<file path="src/rtl/mult_share_pkg.sv">
// mult_share_pkg: shared defaults, types and index helper for the multiplier-sharing arbiter.
package mult_share_pkg;
    localparam int NREQ_D = 4;
    localparam int W_D    = 8;
    localparam int LAT_D  = 2;

    typedef logic [$clog2(NREQ_D)-1:0] id_t;
    typedef logic signed [2*W_D-1:0]   prod_t;

    typedef struct packed {
        logic                   valid;
        id_t                    id;
        logic signed [W_D-1:0]  a;
        logic signed [W_D-1:0]  b;
        prod_t                  p;
    } stage_t;

    function automatic int wrap_add(input int base, input int off, input int n);
        return (base + off >= n) ? base + off - n : base + off;
    endfunction
endpackage

</file>
<file path="src/rtl/mult_pipe.sv">
// mult_pipe: LAT-stage signed multiplier; valid and id travel with the product, all stages freeze when en_i is low.
module mult_pipe
    import mult_share_pkg::*;
#(
    parameter int W   = W_D,
    parameter int IDW = $clog2(NREQ_D),
    parameter int LAT = LAT_D
) (
    input  logic                  clk,
    input  logic                  rst,
    input  logic                  en_i,
    input  logic                  in_valid_i,
    input  logic [IDW-1:0]        in_id_i,
    input  logic signed [W-1:0]   in_a_i,
    input  logic signed [W-1:0]   in_b_i,
    output logic                  out_valid_o,
    output logic [IDW-1:0]        out_id_o,
    output logic signed [2*W-1:0] out_p_o
);
    logic [LAT-1:0]         v_q;
    logic [IDW-1:0]         id_q [LAT];
    logic signed [2*W-1:0]  p_q  [LAT];
    logic signed [2*W-1:0]  ax, bx, prod;

    assign ax   = {{W{in_a_i[W-1]}}, in_a_i};
    assign bx   = {{W{in_b_i[W-1]}}, in_b_i};
    assign prod = ax * bx;

    always_ff @(posedge clk) begin
        if (rst) begin
            v_q <= '0;
        end else if (en_i) begin
            v_q[0] <= in_valid_i;
            for (int k = 1; k < LAT; k++) v_q[k] <= v_q[k-1];
        end
    end

    // Data only moves with a valid token so the last stage keeps the most recent product across bubbles.
    always_ff @(posedge clk) begin
        if (en_i) begin
            if (in_valid_i) begin
                id_q[0] <= in_id_i;
                p_q[0]  <= prod;
            end
            for (int k = 1; k < LAT; k++) begin
                if (v_q[k-1]) begin
                    id_q[k] <= id_q[k-1];
                    p_q[k]  <= p_q[k-1];
                end
            end
        end
    end

    assign out_valid_o = v_q[LAT-1];
    assign out_id_o    = id_q[LAT-1];
    assign out_p_o     = p_q[LAT-1];
endmodule

</file>
<file path="src/rtl/mult_share_arb.sv">
// mult_share_arb: round-robin grant of one shared pipelined signed multiplier among NREQ requesters.
module mult_share_arb
    import mult_share_pkg::*;
#(
    parameter int NREQ = NREQ_D,
    parameter int W    = W_D,
    parameter int LAT  = LAT_D
) (
    input  logic                      clk,
    input  logic                      rst,
    input  logic                      en_i,
    input  logic [NREQ-1:0]           req_valid_i,
    input  logic [NREQ*W-1:0]         req_a_i,
    input  logic [NREQ*W-1:0]         req_b_i,
    output logic [NREQ-1:0]           req_ready_o,
    output logic                      res_valid_o,
    output logic [$clog2(NREQ)-1:0]   res_id_o,
    output logic signed [2*W-1:0]     res_p_o
);
    localparam int IDW = $clog2(NREQ);

    logic [IDW-1:0]         ptr_q, ptr_d, win, idx;
    logic                   found, grant;
    logic                   pv;
    logic [IDW-1:0]         pid, last_id_q;
    logic signed [2*W-1:0]  pp, last_p_q;

    always_comb begin
        win   = '0;
        idx   = '0;
        found = 1'b0;
        for (int k = 0; k < NREQ; k++) begin
            idx = IDW'(wrap_add(int'(ptr_q), k, NREQ));
            if (!found && req_valid_i[idx]) begin
                found = 1'b1;
                win   = idx;
            end
        end
        grant       = en_i & ~rst & found;
        req_ready_o = grant ? NREQ'(1) << win : '0;
        ptr_d       = grant ? (win == IDW'(NREQ-1) ? '0 : win + 1'b1) : ptr_q;
    end

    always_ff @(posedge clk) ptr_q <= rst ? '0 : ptr_d;

    mult_pipe #(.W(W), .IDW(IDW), .LAT(LAT)) u_pipe (
        .clk         (clk),
        .rst         (rst),
        .en_i        (en_i),
        .in_valid_i  (grant),
        .in_id_i     (win),
        .in_a_i      (req_a_i[win*W +: W]),
        .in_b_i      (req_b_i[win*W +: W]),
        .out_valid_o (pv),
        .out_id_o    (pid),
        .out_p_o     (pp)
    );

    assign res_valid_o = pv & en_i & ~rst;

    // Reported values hold between pulses and read zero out of reset.
    always_ff @(posedge clk) begin
        if (rst) begin
            last_p_q  <= '0;
            last_id_q <= '0;
        end else if (res_valid_o) begin
            last_p_q  <= pp;
            last_id_q <= pid;
        end
    end

    assign res_p_o  = res_valid_o ? pp  : last_p_q;
    assign res_id_o = res_valid_o ? pid : last_id_q;
endmodule
</file>
<file path="config.mk">
export PLATFORM = ihp-sg13g2
export DESIGN_NAME = mult_share_arb
export DESIGN_NICKNAME = d
export VERILOG_FILES = /design/src/rtl/mult_share_pkg.sv /design/src/rtl/mult_pipe.sv /design/src/rtl/mult_share_arb.sv
export SDC_FILE = /design/constraint.sdc
export NUM_CORES = 1
export LEC_CHECK = 0
export ABC_AREA = 1
export BUFFER_PORTS_ARGS = -buffer_cell sg13g2_buf_2
export CORE_MARGIN = 30
export CORE_UTILIZATION = 50
export DETAILED_ROUTE_END_ITERATION = 8
export GPL_TIMING_DRIVEN = 0
export PLACE_DENSITY = 0.74
export SLEW_MARGIN = 20
export SYNTH_ARGS = -nofsm -noshare
export SYNTH_HDL_FRONTEND = slang
export SYNTH_SLANG_ARGS = --single-unit
</file>
<file path="constraint.sdc">
create_clock -name clk -period 7 [get_ports clk]
set_input_delay 1.4 -clock clk [delete_from_list [all_inputs] [get_ports clk]]
set_output_delay 1.4 -clock clk [all_outputs]
set_load 0.02 [all_outputs]
</file>
==> impl_metrics.json <==
{
  "slew_violations": 0,
  "cts-buffers-inserted": 17,
  "clkSinkCount": 58,
  "avgSynthCellArea_sq_um": 11.5,
  "gp_congestion": 0.565,
  "fin_area_sq_um": 13400,
  "cts.repair.resized": 0,
  "placed_cells": 1149,
  "n_fill_cell": 1288,
  "worst_slew_pin_slew_ns": 0.290,
  "rows": 39,
  "worst_setup_path_start_kind": "input pin",
  "synth_top_area_cell": "dfrbpq_1",
  "ctsHoldBuffers": 0,
  "grt_overflow_total": 0,
  "stdcell_count": 1172,
  "r2r_cells": 36,
  "slew_headroom": 0.884,
  "hold_slack_ns": 0.294,
  "reg2reg_from": "ptr_q[0]",
  "cp_slowest_cell": "xnor2_1",
  "synthToLayoutAreaGrowth_pct": 19.6,
  "synth_commonest_cells": "nand2_1, nor2_1, inv_1, xnor2_1, nand3_1",
  "path_clk_slew_ns": 0.03,
  "synth_cell_types": 32,
  "grt_pass1_vias": 6198,
  "post-synth-top-area-fraction": 0.253,
  "placed_area_sq_um": 12700,
  "htreeDepth": 4,
  "io_buffers": 92,
  "multi_input_area_sq_um": 7300,
  "vias": 6168,
  "worstHoldStart": "u_pipe.p_q[0][19]",
  "period_needed_ns": 4.91,
  "yosysMostFrequentCell": "nand2_1",
  "drtIter0Drc": 269,
  "grt_setup_unrepaired": "no",
  "core-area_sq_um": 22000,
  "min_to": "u_pipe.p_q[0][19]",
  "ff2ff_setup_slack_ns": 2.66,
  "drt-pass1-iter-count": 5,
  "ys.flop_type": "dfrbpq_1",
  "syn_area_sq_um": 11200,
  "fp.dieW_um": 210,
  "final.setup.tns_ns": 0,
  "grt_pass1_wl_mm": 37.5,
  "grt_usage": 0.0715,
  "critPathArrivalTime_ns": 5.08,
  "drv_fanout": 1,
  "post_drt_wl_per_cell_um": 20.1,
  "dpl.hpwl_mm": 20.2,
  "ant_nets": 0,
  "hold_violations": 0,
  "start_util": 0.511,
  "rr_endpoint": "u_pipe.p_q[0][15]",
  "ys_top_cells_by_area": "dfrbpq_1, nand2_1, xnor2_1",
  "violations": "max-fanout violations",
  "grt_max_degree": 17,
  "fp.dieH_um": 210,
  "clockRootBuffer": "buf_8",
  "cp-end-kind": "register",
  "tap_cells": 0,
  "nets": 1239,
  "worstPathRequired_ns": 7.17,
  "route.detailed.drc": 0,
  "clock.fmax_mhz": 204,
  "postSynthCellCount": 977,
  "max-cap-violations": 0,
  "cts_buffer_depth": 2,
  "status": "finished, violations left",
  "synth_seq_area_share": 0.253,
  "cts_setup_buffers": 0,
  "clkLatencyLatePin_ns": 0.29,
  "ys_warn_count": 1,
  "cp_slowest_stage_delay_ns": 0.25,
  "crit_type": "in -> reg",
  "cts_tree": "done",
  "diodes": 0,
  "ys_ff_latch": 58,
  "routed_wirelength_mm": 23.6,
  "fin_worst_skew_ns": 0.00605,
  "setup_violations": 0,
  "hold_depth": 2,
  "crit_path_max_fanout": 8,
  "period_share": 0.701,
  "design.die.area_sq_um": 44100,
  "antenna_found_initial": 0,
  "hp-class": "reg -> reg",
  "vias_per_cell": 5.26,
  "drive_gt1_frac": 0.182,
  "ioPinCount": 94,
  "register_area_sq_um": 2840
}
-- how the worst max path moves through the flow --
| stage | from | to | slack [ns] | cells past startpoint |
|---|---|---|---|---|
| after floorplan | req_valid_i[1] | u_pipe.p_q[0][14] | 2.80 | 33 |
| after global placement | req_valid_i[1] | u_pipe.p_q[0][15] | 2.39 | 34 |
| after global routing | req_valid_i[2] | u_pipe.p_q[0][15] | 1.66 | 37 |
| after detailed placement | req_valid_i[1] | u_pipe.p_q[0][15] | 1.79 | 38 |
| final | req_valid_i[2] | u_pipe.p_q[0][15] | 2.09 | 37 |
| after CTS | req_valid_i[1] | u_pipe.p_q[0][15] | 2.09 | 38 |
-- worst max-delay path, delay by kind of cell --
kind,cells,cell delay [ns]
AOI/OAI and AO/OA,2,0.18
xor gates and xnor gates,5,0.79
buffers and inverters,9,0.98
muxes,1,0.19
and+or+nand+nor,20,1.53
-- placed cells by master (no fill, tap or decap), drive strengths merged --
| master | instances |
|---|---|
| or2 | 2 |
| buf | 159 |
| inv | 125 |
| xnor2 | 73 |
| a21o | 6 |
| a22oi | 4 |
| nor3 | 7 |
| nand2b | 42 |
| o21ai | 55 |
| nand2 | 238 |
| nand4 | 1 |
| nor2b | 34 |
| nand3b | 5 |
| xor2 | 25 |
| mux2 | 12 |
| a21oi | 48 |
| nand3 | 60 |
| tiehi | 58 |
| nor2 | 151 |
| and2 | 9 |
| dfrbpq | 58 |
-- state kept, by name, summed over array words and instances (netlist names) --
signal and cells:
last_id_q 2, last_p_q 16, ptr_q 2, u_pipe.id_q 4, u_pipe.p_q 32, u_pipe.v_q 2
-- kinds of logic (layout without fill, tap and decap cells) --
kind of cell,after synthesis,count (layout),synth area share
buffers and inverters,146,284,0.0967
multiplexers,12,12,0.0194
AND/OR/NAND/NOR,549,549,0.408
AO/OA/AOI/OAI,113,113,0.0953
flip-flops,58,58,0.253
XOR/XNOR,98,98,0.127
other,1,58,0.000646
-- per-layer routing --
metal   share of wire  vias up  routed length [um]  track usage
Metal5              0        -                   0            0
Metal4          0.024        0                 559            0
Metal3           0.43      109               10200        0.113
Metal2           0.54     2657               12800        0.180
Metal1              -     3402                   -            -
-- per-stage QoR --
stage | setup WS, ns | util
2_1_floorplan | 2.80 | -
3_3_place_gp | 2.39 | 0.567
3_5_place_dp | 1.79 | 0.575
4_1_cts | 2.09 | 0.610
6_report | 2.09 | 0.610
5_1_grt | 1.66 | 0.610
-- cell type report --
cell class | count | area share
Buffer | 27 | 0.0297
Clock buffer | 17 | 0.0558
Clock inverter | 6 | 0.00243
Inverter | 119 | 0.0512
Multi-Input combinational cell | 772 | 0.543
Sequential cell | 58 | 0.212
Tie cell | 58 | 0.0313
Timing Repair Buffer | 115 | 0.0746
Power is not shown: default switching activity piles up to over one toggle a cycle in this logic, so the estimate is an artifact.
